### src/rtl/pll_drp_ctrl.sv
// DRP read-modify-write sequencer for PLL reconfiguration. The PLL is held in reset
// across a command sequence, then lock is awaited; every wait is bounded by a timeout.
module pll_drp_ctrl #(
    parameter int DRDY_TIMEOUT = 64,
    parameter int LOCK_TIMEOUT = 4096
) (
    input  logic        DCLK,
    input  logic        RST,
    input  logic        cmd_valid,
    output logic        cmd_ready,
    input  logic [6:0]  cmd_addr,
    input  logic [15:0] cmd_mask,
    input  logic [15:0] cmd_data,
    input  logic        cmd_last,
    output logic [6:0]  DADDR,
    output logic        DEN,
    output logic        DWE,
    output logic [15:0] DI,
    input  logic [15:0] DO,
    input  logic        DRDY,
    input  logic        LOCKED,
    output logic        PLL_RST,
    output logic        busy,
    output logic        done,
    output logic        error
);

    localparam int MAX_TIMEOUT = (DRDY_TIMEOUT > LOCK_TIMEOUT) ? DRDY_TIMEOUT : LOCK_TIMEOUT;
    localparam int CNT_W = $clog2(MAX_TIMEOUT) + 1;
    localparam logic [CNT_W-1:0] CNT_SAT   = '1;
    localparam logic [CNT_W-1:0] DRDY_LAST = CNT_W'(DRDY_TIMEOUT - 1);
    localparam logic [CNT_W-1:0] LOCK_LAST = CNT_W'(LOCK_TIMEOUT - 1);

    typedef enum logic [2:0] {
        IDLE, READ, WAIT_R, WRITE, WAIT_W, NEXT, WAIT_LOCK, ERR
    } state_t;

    state_t           state;
    logic [CNT_W-1:0] wait_cnt;
    logic [15:0]      mask_q;
    logic [15:0]      data_q;
    logic             last_q;

    assign cmd_ready = (state == IDLE) || (state == NEXT);

    always_ff @(posedge DCLK or posedge RST) begin
        if (RST) begin
            state    <= IDLE;
            wait_cnt <= '0;
            mask_q   <= '0;
            data_q   <= '0;
            last_q   <= 1'b0;
            DADDR    <= '0;
            DEN      <= 1'b0;
            DWE      <= 1'b0;
            DI       <= '0;
            PLL_RST  <= 1'b0;
            busy     <= 1'b0;
            done     <= 1'b0;
            error    <= 1'b0;
        end else begin
            done <= 1'b0;
            // Saturating wait counter; every state change below restarts it from zero.
            if (wait_cnt != CNT_SAT) begin
                wait_cnt <= wait_cnt + CNT_W'(1);
            end
            case (state)
                IDLE, NEXT: begin
                    if (cmd_valid) begin
                        DADDR    <= cmd_addr;
                        mask_q   <= cmd_mask;
                        data_q   <= cmd_data;
                        last_q   <= cmd_last;
                        DEN      <= 1'b1;
                        DWE      <= 1'b0;
                        PLL_RST  <= 1'b1;
                        busy     <= 1'b1;
                        wait_cnt <= '0;
                        state    <= READ;
                    end
                end
                READ: begin
                    DEN      <= 1'b0;
                    wait_cnt <= '0;
                    state    <= WAIT_R;
                end
                WAIT_R: begin
                    if (DRDY) begin
                        DI       <= (DO & mask_q) | (data_q & ~mask_q);
                        DEN      <= 1'b1;
                        DWE      <= 1'b1;
                        wait_cnt <= '0;
                        state    <= WRITE;
                    end else if (wait_cnt >= DRDY_LAST) begin
                        error    <= 1'b1;
                        PLL_RST  <= 1'b0;
                        busy     <= 1'b0;
                        wait_cnt <= '0;
                        state    <= ERR;
                    end
                end
                WRITE: begin
                    DEN      <= 1'b0;
                    DWE      <= 1'b0;
                    wait_cnt <= '0;
                    state    <= WAIT_W;
                end
                WAIT_W: begin
                    if (DRDY) begin
                        wait_cnt <= '0;
                        if (last_q) begin
                            PLL_RST <= 1'b0;
                            state   <= WAIT_LOCK;
                        end else begin
                            state   <= NEXT;
                        end
                    end else if (wait_cnt >= DRDY_LAST) begin
                        error    <= 1'b1;
                        PLL_RST  <= 1'b0;
                        busy     <= 1'b0;
                        wait_cnt <= '0;
                        state    <= ERR;
                    end
                end
                WAIT_LOCK: begin
                    if (LOCKED) begin
                        done     <= 1'b1;
                        busy     <= 1'b0;
                        wait_cnt <= '0;
                        state    <= IDLE;
                    end else if (wait_cnt >= LOCK_LAST) begin
                        error    <= 1'b1;
                        busy     <= 1'b0;
                        wait_cnt <= '0;
                        state    <= ERR;
                    end
                end
                ERR: begin
                    // Terminal until RST: keeps the PLL out of reset and refuses commands.
                    error   <= 1'b1;
                    PLL_RST <= 1'b0;
                    busy    <= 1'b0;
                end
                default: begin
                    state <= IDLE;
                end
            endcase
        end
    end

endmodule

### config.mk
export PLATFORM = asap7
export DESIGN_NAME = pll_drp_ctrl
export DESIGN_NICKNAME = d
export VERILOG_FILES = /design/src/rtl/pll_drp_ctrl.sv
export SDC_FILE = /design/constraint.sdc
export NUM_CORES = 1
export LEC_CHECK = 0
export BUFFER_PORTS_ARGS = -buffer_cell BUFx2_ASAP7_75t_R
export CAP_MARGIN = 30
export CELL_PAD_IN_SITES_DETAIL_PLACEMENT = 1
export CELL_PAD_IN_SITES_GLOBAL_PLACEMENT = 2
export CORE_MARGIN = 2
export CORE_UTILIZATION = 37
export CORNER = BC
export DETAILED_ROUTE_END_ITERATION = 8
export HOLD_SLACK_MARGIN = 5.0
export PLACE_DENSITY_LB_ADDON = 0.25
export REMOVE_ABC_BUFFERS = 1
export SLEW_MARGIN = 20
export SYNTH_ARGS = -nofsm -noshare
export SYNTH_HDL_FRONTEND = slang
export SYNTH_SLANG_ARGS = --single-unit
### constraint.sdc
# times in ps, capacitances in fF
create_clock -name DCLK -period 270 [get_ports DCLK]
set_clock_uncertainty 5 [all_clocks]
set_input_delay 13.5 -clock DCLK [delete_from_list [all_inputs] [get_ports DCLK]]
set_output_delay 13.5 -clock DCLK [all_outputs]
set_load 2 [all_outputs]
==> impl_metrics.csv, run 1 <==
group,metric,value,unit
setup_path,path_class,"reg2reg",
logic_synthesis,yosysWarnings,1,
setup_path,worstPathMaxFanout,12,
final_layout,num-nets-final,769,
final_layout,diodes,0,
floorplanning,rows,45,
job,max-cap-violations,0,
cts,h-tree-depth,3,
logic_synthesis,synth_area,58.3,µm²
timing,max_slew_margin,0.708,
drt,num_vias,4799,
cts,clkTransAtPathRegs,20,ps
grt,grt_usage,0.0647,
timing,fin_ws,38.3,ps
timing,max_slew.worst_pin.slew,93.5,ps
timing,min_period,232,ps
logic_synthesis,ys_types,34,
hold_path,hold_path_class,"in2reg",
pwr,vdd_ir_drop_max,6.14,mV
logic_synthesis,synth_seq_cells,78,
grt,grt_start_max_net_pins,50,
place,portBuffers,90,
floorplanning,dieArea,274,µm²
setup_path,start_kind,"flip-flop",
cts,numCtsBuffers,9,
cts,cts_buffer_depth,2,
final_layout,fin_util,0.548,
cts,clock-sinks,78,
setup_path,path_cells,"OR5x1 -> OA211x2 -> AO21x1 -> OR2x2 -> OA211x2",
floorplanning,fp.coreArea,152,µm²
grt,overflow,0,
cts,cts-root-buf,"BUFx4",
logic_synthesis,postSynthAreaPerCell,0.148,µm²
cts,cts_tree,"built",
timing,min_period_over_period,0.858,
place,place_hpwl,967,µm
timing,fin_tns_setup,0,ps
drt,wire_per_inst,1.87,µm
timing,max_freq,4.32,GHz
setup_path,crit_required,309,ps
drt,wl_m2,519,µm
place,post-place-ws,42.1,ps
floorplanning,initial_core_util,0.384,
setup_path,critical_path.most_common_cell,"OA211x2",
run_status,status,"finished, final reports clean",
cts,clock_latency,48,ps
timing,slew_violations,0,
drt,firstDrtPassIters,4,
drt,m3WireLength,778,µm
floorplanning,die_y,16.5,µm
setup_path,crit_path_top_delay_cell,"DFFASRHQNx1",
grt,grt_pass1_wl,2.33,mm
drt,wirelength,1.50,mm
cts,post-cts-setup-buffers,0,
final_layout,final_layout_size_suffix_gt1_frac,0.526,
logic_synthesis,syn-instance-count,394,
final_layout,fin_cells,803,
pwr,power_density,28500,nW/µm²
pwr,leakage,42.8,nW
cts,cts_resized,0,
drt,dr_wl_m4,155,µm
timing,rsz0062_at_grt,"false",
timing,setup_violations,0,
setup_path,slowest_delay,52,ps
logic_synthesis,yosysSeqAreaShare,0.508,
drt,drt_iter0_markers,138,
drt,drcViolationCount,0,
drt,viasPerCell,5.98,
timing,hold_viol_final,0,
final_layout,syn_to_final_growth,42.4,%
floorplanning,pin_count,91,
setup_path,cp_data_arrival_time,270,ps
setup_path,endpoint_kind,"flip-flop",
cts,hold_buffers,132,
place,gp_congestion,0.522,
floorplanning,die_x,16.5,µm
grt,grt_pass1_vias,4693,
place,dp.cells,642,
drt,drtAntennaViolNets,0,
-- registers in the layout, indices dropped and copies added, names as in the netlist --
register,cells
last_q,1
mask_q,16
DADDR,7
DEN,1
data_q,16
wait_cnt,13
DI,16
busy,1
state,3
PLL_RST,1
error,1
done,1
DWE,1
-- worst max-delay path, delay by kind of cell (launching register included) --
family / cells / cell delay, ps
simple gates: 2 / 79
compound gates: 3 / 90
flops: 1 / 51
-- cells by family (layout without fill, tap and decap cells) --
family / count (synthesis) / count (layout) / synth area share
AND/OR/NAND/NOR: 135 / 135 / 0.211
XOR/XNOR: 5 / 5 / 0.0138
flip-flops: 78 / 78 / 0.508
adder cells (fa/ha/maj): 1 / 1 / 0.00225
other: 1 / 78 / 0.000751
AO/OA/AOI/OAI: 112 / 112 / 0.205
buffers and inverters: 62 / 304 / 0.0593
-- synthesized netlist by cell type --
cell type,number,area share
OA211x2,6,0.012
AO22x1,1,0.0023
XNOR2x2,1,0.0028
NAND3x1,2,0.0055
AO221x1,2,0.0050
AOI211x1,2,0.0060
INVx1,42,0.032
BUFx3,1,0.0015
TIEHIx1,1,0.00075
NOR2x1,3,0.0045
OA31x2,1,0.0038
OR3x4,1,0.0023
BUFx2,17,0.021
AOI21x1,1,0.0020
BUFx6f,2,0.0050
NAND2x1,66,0.099
OR4x1,4,0.0070
OAI21x1,5,0.010
AO21x1,28,0.042
OA21x2,60,0.11
AND3x1,12,0.018
AO31x2,1,0.0040
AO221x2,2,0.0055
OR5x1,3,0.0060
AND4x1,3,0.0053
DFFASRHQNx1,78,0.51
AND4x2,1,0.0020
OR3x1,7,0.011
XOR2x2,4,0.011
OR2x4,3,0.0060
AND2x2,13,0.020
MAJx2,1,0.0023
AOI22x1,3,0.0075
OR2x2,17,0.026
-- per-stage QoR --
| step | power (mW) | hold slack (ps) | instance area, µm² |
|---|---|---|---|
| 3_5_place_dp | 1.89 | 25.0 | 70.5 |
| 5_1_grt | 2.46 | 5.33 | 83.0 |
| 4_1_cts | 2.36 | -5.53 | 82.0 |
| 6_report | 2.37 | 7.26 | 83.0 |
| 3_3_place_gp | 1.88 | 24.9 | 70.5 |
| 2_1_floorplan | 1.69 | 10.8 | 60.0 |
-- cell usage in the layout, fill, tap and decap left out, types with 2 or more instances in the layout --
master and count:
DFFASRHQNx1 78, AOI211x1 2, OR5x1 3, AO21x1 28, AND4x1 3, OA21x2 60, TIEHIx1 78, BUFx2 235
OR2x2 17, INVx3 3, BUFx4 9, OR2x4 3, BUFx3 7, NAND2x1 66, XOR2x2 4, NOR2x1 3
AOI22x1 3, AND2x2 13, AO221x2 2, OA211x2 6, BUFx6f 4, AND3x1 12, OR3x1 7, OR4x1 4
INVx1 41, OAI21x1 5, AO221x1 2
-- per-layer routing --
layer / GRT usage / share of wire
M7: 0 / 0
M4: 0.0331 / 0.10
M5: 0.0221 / 0.033
M3: 0.133 / 0.52
M2: 0.127 / 0.35
M6: 0 / 0
-- path summary, 6_finish.rpt --
check,startpoint,end,slack (ps),cells past startpoint
hold reg to reg,error,error,34,1
setup reg to reg,wait_cnt[3],wait_cnt[5],38,5
max in group asynchronous,RST,state[0],188,6
hold / removal,DO[13],DI[13],7,5
setup / recovery,wait_cnt[3],wait_cnt[5],38,5
min in group asynchronous,RST,wait_cnt[11],7,5
-- power breakdown --
part	internal (mW)	total, mW	leakage (nW)	switching, mW
clock network	0.119	0.290	1.30	0.171
logic	0.693	1.25	32.3	0.559
registers	0.684	0.827	9.22	0.143
total	1.50	2.37	42.8	0.873
-- cell type report --
cell class / instances / area, µm²
Clock buffer: 10 / 1.15
Clock inverter: 6 / 0.729
Fill cell: 1128 / 68.6
Inverter: 42 / 1.85
Multi-Input combinational cell: 253 / 25.3
Sequential cell: 78 / 29.6
Tap cell: 90 / 2.62
Tie cell: 78 / 3.41
Timing Repair Buffer: 246 / 18.3
(Power assumes the default switching activity.)
==> inputs of run 2 (changes only) <==
--- a/config.mk
+++ b/config.mk
@@ -5,12 +5,13 @@
 export SDC_FILE = /design/constraint.sdc
 export NUM_CORES = 1
 export LEC_CHECK = 0
+export ABC_AREA = 1
 export BUFFER_PORTS_ARGS = -buffer_cell BUFx2_ASAP7_75t_R
 export CAP_MARGIN = 30
 export CELL_PAD_IN_SITES_DETAIL_PLACEMENT = 1
 export CELL_PAD_IN_SITES_GLOBAL_PLACEMENT = 2
 export CORE_MARGIN = 2
-export CORE_UTILIZATION = 37
+export CORE_UTILIZATION = 34
 export CORNER = BC
 export DETAILED_ROUTE_END_ITERATION = 8
 export HOLD_SLACK_MARGIN = 5.0
==> constraint.sdc (replaced) <==
# times in ps, capacitances in fF
create_clock -name DCLK -period 200 [get_ports DCLK]
set_clock_uncertainty 5 [all_clocks]
set_input_delay 10 -clock DCLK [delete_from_list [all_inputs] [get_ports DCLK]]
set_output_delay 10 -clock DCLK [all_outputs]
set_load 2 [all_outputs]
==> impl_metrics.csv, run 2 <==
group,metric,value,unit
final_layout,diodes,0,
floorplanning,pin_count,91,
logic_synthesis,yosysWarnings,1,
setup_path,cp_data_arrival_time,227,ps
logic_synthesis,synthMostInstantiatedCell,"DFFASRHQNx1",
cts,h-tree-depth,3,
logic_synthesis,yosys-top-cells-area,"DFFASRHQNx1 (49%), NAND2x1 (9.1%), OA21x2 (6.5%), AOI211x1 (5.2%), NOR2x1 (5.0%)",
pwr,sw_frac_of_total,0.387,
final_layout,layout_commonest_cell,"BUFx2",
drt,firstDrtPassIters,4,
final_layout,reg.largest.list,"DI x16, data_q x16, mask_q x16",
pwr,power_switching,1.31,mW
floorplanning,die_y,17.4,µm
place,gp_congestion,0.538,
floorplanning,die_x,17.4,µm
timing,slew_violations,0,
logic_synthesis,synth-xor-area-share,0.0158,
logic_synthesis,synth-simple-area-share,0.223,
timing,timing.hold.ws,6.85,ps
logic_synthesis,synthArstFlopShare,1.00,
drt,drcViolationCount,0,
grt,grt_pass1_wl,2.40,mm
logic_synthesis,synth-adder-area-share,0,
timing,max_freq,5.06,GHz
pwr,vdd_ir_drop_max,8.28,mV
floorplanning,rows,48,
drt,viasPerCell,5.74,
setup_path,path_class,"reg2reg",
cts,cts-root-buf,"BUFx4",
pwr,leakage,48.9,nW
logic_synthesis,synth_compound_area_frac,0.204,
drt,drtAntennaViolNets,0,
timing,min_period_over_period,0.988,
logic_synthesis,synth_seq_cells,78,
cts,clock_latency,49,ps
place,dpl-instance-area,74.4,µm²
final_layout,num-nets-final,885,
floorplanning,dieArea,302,µm²
final_layout,final_layout_size_suffix_gt1_frac,0.545,
cts,clkTransAtPathRegs,19,ps
cts,clock-sinks,78,
timing,hold_viol_final,0,
floorplanning,initial_core_util,0.353,
timing,max_slew.worst_pin.slew,106,ps
pwr,power_density,35700,nW/µm²
timing,min_period,198,ps
drt,wire_per_inst,1.87,µm
run_status,status,"finished, final reports clean",
logic_synthesis,postSynthAreaPerCell,0.151,µm²
cts,cts_tree,"built",
final_layout,syn_to_final_growth,56.3,%
logic_synthesis,synth.largest_area_cell,"DFFASRHQNx1",
place,portBuffers,90,
logic_synthesis,synth_comb_area_leader,"simple AND/OR/NAND/NOR gates",
logic_synthesis,synth-main-ff-cell,"DFFASRHQNx1",
grt,grt_start_max_net_pins,63,
hold_path,hold_path_class,"in2reg",
timing,setup_violations,0,
job,max-cap-violations,0,
final_layout,stdcell_area,95.0,µm²
timing,rsz0062_at_grt,"true",
pwr,p_int,2.08,mW
logic_synthesis,synth_area,60.8,µm²
logic_synthesis,yosysSeqAreaShare,0.487,
grt,grt_pass1_vias,4926,
final_layout,layout_common_cells,"BUFx2 (299), DFFASRHQNx1 (78), TIEHIx1 (78), NAND2x1 (59), INVx1 (46)",
timing,max_slew_margin,0.669,
drt,wirelength,1.73,mm
setup_path,endpoint_kind,"flip-flop",
floorplanning,fp.coreArea,172,µm²
logic_synthesis,synthTopCellsByCount,"DFFASRHQNx1 (78), NAND2x1 (63), INVx1 (47)",
setup_path,start_kind,"flip-flop",
grt,overflow,0,
logic_synthesis,syn-instance-count,402,
pwr,p_comb_frac,0.547,
drt,drt_iter0_markers,83,
cts,numCtsBuffers,9,
cts,cts_buffer_depth,2,
setup_path,crit_required,230,ps
logic_synthesis,synth_top_area_share,0.487,
setup_path,worstPathMaxFanout,8,
place,place_hpwl,1.03,mm
pwr,p_clk_frac,0.133,
drt,num_vias,5310,
logic_synthesis,ys_types,29,
grt,grt_usage,0.0613,
pwr,p_seq_frac,0.320,
==> run 2: cell count changes after synthesis, moves of 7 or more <==
cell,delta
AND2x2,-8
AOI211x1,+16
BUFx2,-11
NOR2x1,+32
NOR2x2,+17
OA21x2,-21
OAI21x1,+11
OR2x2,-16
OR3x1,-7
==> run 2: cell type report <==
cell class                      instances  area (µm²)
Sequential cell                        78        29.6
Clock inverter                          3       0.277
Inverter                               52        2.43
Fill cell                            1326        77.2
Timing Repair Buffer                  349        27.3
Multi-Input combinational cell        256        27.5
Clock buffer                           13        1.74
Tie cell                               78        3.41
Tap cell                               96        2.80
==> run 2: logic make-up (layout without fill, tap and decap cells) <==
| logic type | Yosys count | count (layout) |
|---|---|---|
| other | 1 | 78 |
| XOR/XNOR | 6 | 6 |
| flip-flops | 78 | 78 |
| AND/OR/NAND/NOR | 140 | 141 |
| buffers and inverters | 68 | 417 |
| AO/OA/AOI/OAI | 109 | 109 |
==> run 2: critical path, stage by stage (launching register included) <==
cell and delay, ps:
DFFASRHQNx1 50, INVx3 11, AO21x2 23, NOR2x2 12, BUFx4f 17, NAND2x2 13
BUFx6f 21, NAND2x1 10, OA21x2 17
==> run 2: metal layers <==
metal	track usage	up-vias	wire [µm]
M2	0.122	2931	613
M7	0	-	0
M5	0.0271	0	77
M1	-	2051	-
M3	0.121	262	892
M4	0.0296	66	149
M6	0	0	0
==> run 2: metrics by stage <==
| step | utilization | instances | worst slack (ps) | setup TNS, ps | total power [mW] |
|---|---|---|---|---|---|
| floorplan | - | 463 | -71.0 | -3632 | 2.19 |
| global placement | 0.432 | 675 | -0.994 | -3.27 | 2.56 |
| detailed placement | 0.432 | 675 | -4.17 | -39.1 | 2.58 |
| finish | 0.552 | 925 | 2.38 | 0 | 3.39 |
| CTS | 0.510 | 844 | 0.230 | 0 | 3.19 |
| global route | 0.552 | 925 | -4.55 | -80.3 | 3.51 |
==> run 2: final timing paths <==
path	start	endpoint	slack [ps]	cells after the start
min	cmd_mask[13]	mask_q[13]	7	5
max reg2reg	state[2]	data_q[6]	2	8
max in group asynchronous	RST	DADDR[5]	143	6
min in group asynchronous	RST	wait_cnt[8]	13	6
min reg2reg	error	error	32	1
max	state[2]	data_q[6]	2	8
==> run 2: repair_timing <==
item,CTS,global route
setup buffers,12,8
hold buffers,141,67
resized for setup,2,24
pin swaps,5,15
setup endpoints to repair,38,39
gates cloned,0,6
hold endpoints to repair,85,40
==> run 2: power by group through the flow <==
stage	Combinational, mW	Clock, mW	Sequential, mW
2_1_floorplan	1.10	0	1.10
3_3_place_gp	1.46	0	1.10
3_5_place_dp	1.47	0	1.10
4_1_cts	1.65	0.460	1.08
5_1_grt	1.94	0.474	1.10
6_report	1.85	0.451	1.08
==> inputs of run 3 (changes only) <==
--- a/config.mk
+++ b/config.mk
@@ -10,8 +10,8 @@
 export CAP_MARGIN = 30
 export CELL_PAD_IN_SITES_DETAIL_PLACEMENT = 1
 export CELL_PAD_IN_SITES_GLOBAL_PLACEMENT = 2
-export CORE_MARGIN = 2
-export CORE_UTILIZATION = 34
+export CORE_MARGIN = 1.5
+export CORE_UTILIZATION = 38
 export CORNER = BC
 export DETAILED_ROUTE_END_ITERATION = 8
 export HOLD_SLACK_MARGIN = 5.0
==> constraint.sdc (replaced) <==
# times in ps, capacitances in fF
create_clock -name DCLK -period 220 [get_ports DCLK]
set_clock_uncertainty 5 [all_clocks]
set_input_delay 11 -clock DCLK [delete_from_list [all_inputs] [get_ports DCLK]]
set_output_delay 11 -clock DCLK [all_outputs]
set_load 1 [all_outputs]
==> impl_metrics.csv, run 3 (synthesized netlist as in run 2, its figures left out) <==
group,metric,value,unit
final_layout,final_layout_size_suffix_gt1_frac,0.509,
timing,min_period_over_period,0.998,
grt,overflow,0,
final_layout,layout_commonest_cell,"BUFx2",
drt,dr_wl_m4,130,µm
setup_path,endpoint_kind,"flip-flop",
place,dp.cells,658,
pwr,p_seq_frac,0.352,
pwr,p_clk_frac,0.134,
drt,drt_iter0_markers,108,
cts,cts_buffer_depth,2,
pwr,sw_frac_of_total,0.391,
final_layout,layout_common_cells,"BUFx2 (288), DFFASRHQNx1 (78), TIEHIx1 (78), NAND2x1 (63), INVx1 (46)",
cts,numCtsBuffers,9,
timing,min_period,220,ps
drt,wire_per_inst,1.86,µm
grt,grt_start_max_net_pins,37,
pwr,leakage,43.5,nW
timing,fin_ws,0.495,ps
cts,cts_tree,"built",
drt,firstDrtPassIters,3,
place,post-place-ws,7.20,ps
final_layout,diodes,0,
cts,clock_latency,49,ps
setup_path,crit_required,250,ps
timing,hold_viol_final,0,
job,max-cap-violations,0,
grt,grt_pass1_wl,2.26,mm
grt,grt_pass1_vias,4674,
place,gp_congestion,0.530,
drt,routed.top_layer,"M5",
floorplanning,die_x,15.6,µm
floorplanning,die_y,15.6,µm
hold_path,hold_path_class,"in2reg",
final_layout,fillers,1222,
drt,drtAntennaViolNets,0,
pwr,power_density,31300,nW/µm²
floorplanning,rows,46,
pwr,p_int,1.70,mW
timing,setup_violations,0,
run_status,status,"finished, final reports clean",
timing,max_slew_margin,0.684,
cts,h-tree-depth,3,
grt,grt_usage,0.0715,
place,portBuffers,90,
drt,num_vias,5083,
cts,cts-root-buf,"BUFx4",
pwr,vdd_ir_drop_max,7.96,mV
cts,clkTransAtPathRegs,20,ps
floorplanning,fp.coreArea,156,µm²
drt,m3WireLength,841,µm
timing,max_slew.worst_pin.slew,101,ps
final_layout,final-seq-area,29.6,µm²
setup_path,worstPathMaxFanout,21,
drt,viasPerCell,5.82,
pwr,p_comb_frac,0.514,
final_layout,multi_input_area,26.9,µm²
setup_path,start_kind,"flip-flop",
place,place_hpwl,933,µm
drt,wirelength,1.62,mm
pwr,power_switching,1.09,mW
setup_path,cp_data_arrival_time,250,ps
floorplanning,initial_core_util,0.389,
drt,drcViolationCount,0,
final_layout,fin_cells,874,
floorplanning,pin_count,91,
drt,wl_m2,590,µm
timing,slew_violations,0,
final_layout,reg.largest.list,"DI x16, data_q x16, mask_q x16",
cts,clock-sinks,78,
floorplanning,dieArea,245,µm²
final_layout,syn_to_final_growth,47.3,%
final_layout,num-nets-final,838,
timing,max_freq,4.56,GHz
setup_path,path_class,"reg2reg",
-- run 3: final timing paths --
check / start / slack [ps] / end / cells after the start
worst max-delay path: state[2] / 0.5 / mask_q[10] / 7
worst min-delay path: DO[11] / 6 / DI[11] / 6
worst max register to register: state[2] / 0.5 / mask_q[10] / 7
worst min register to register: error / 33 / error / 1
max in group asynchronous: RST / 161 / wait_cnt[9] / 6
min in group asynchronous: RST / 11 / data_q[12] / 6
-- run 3: critical path, cell delays in order (launching register included) --
cell and delay [ps]:
DFFASRHQNx1 51, INVx3 15, AO21x2 24, NOR2x2 14, NAND2x2 26, BUFx6f 25, OA21x2 21, BUFx2 12
-- run 3: power groups by stage --
stage | clock network, mW | logic [mW] | registers (mW)
2_1_floorplan | 0 | 0.961 | 0.996
3_3_place_gp | 0 | 1.23 | 0.998
3_5_place_dp | 0 | 1.24 | 1.00
4_1_cts | 0.379 | 1.37 | 0.988
5_1_grt | 0.392 | 1.51 | 0.999
6_report | 0.374 | 1.44 | 0.986
-- run 3: layer usage --
metal | vias up | GRT usage
M3 | 263 | 0.144
M2 | 2800 | 0.150
M4 | 64 | 0.0274
M7 | - | 0
M5 | 0 | 0.0276
M1 | 1956 | -
M6 | 0 | 0
-- run 3: timing repair --
item	4_1_cts	5_1_grt
hold endpoints to repair	89	43
hold buffers	138	58
setup buffers	0	3
resized for setup	0	0
setup endpoints to repair	0	18
-- run 3: layout make-up --
cell class              count  share of cell area
clock buffers              12              0.0163
repair buffers            303               0.253
multi-input cells         255               0.301
clock inverters             4             0.00375
inverters                  52              0.0270
well taps                  92              0.0300
tie cells                  78              0.0381
flip-flops and latches     78               0.330
-- run 3: per-stage QoR --
stage / TNS, ps / area, µm² / util / total power, mW / hold slack, ps
finish: 0 / 89.5 / 0.573 / 2.80 / 5.83
global route: -4.12 / 89.5 / 0.573 / 2.90 / 5.44
detailed placement: 0 / 73.1 / 0.468 / 2.24 / 22.5
CTS: 0 / 84.9 / 0.543 / 2.74 / -19.0
global placement: 0 / 73.1 / 0.468 / 2.23 / 22.3
floorplan: -2131 / 62.3 / - / 1.96 / 9.32
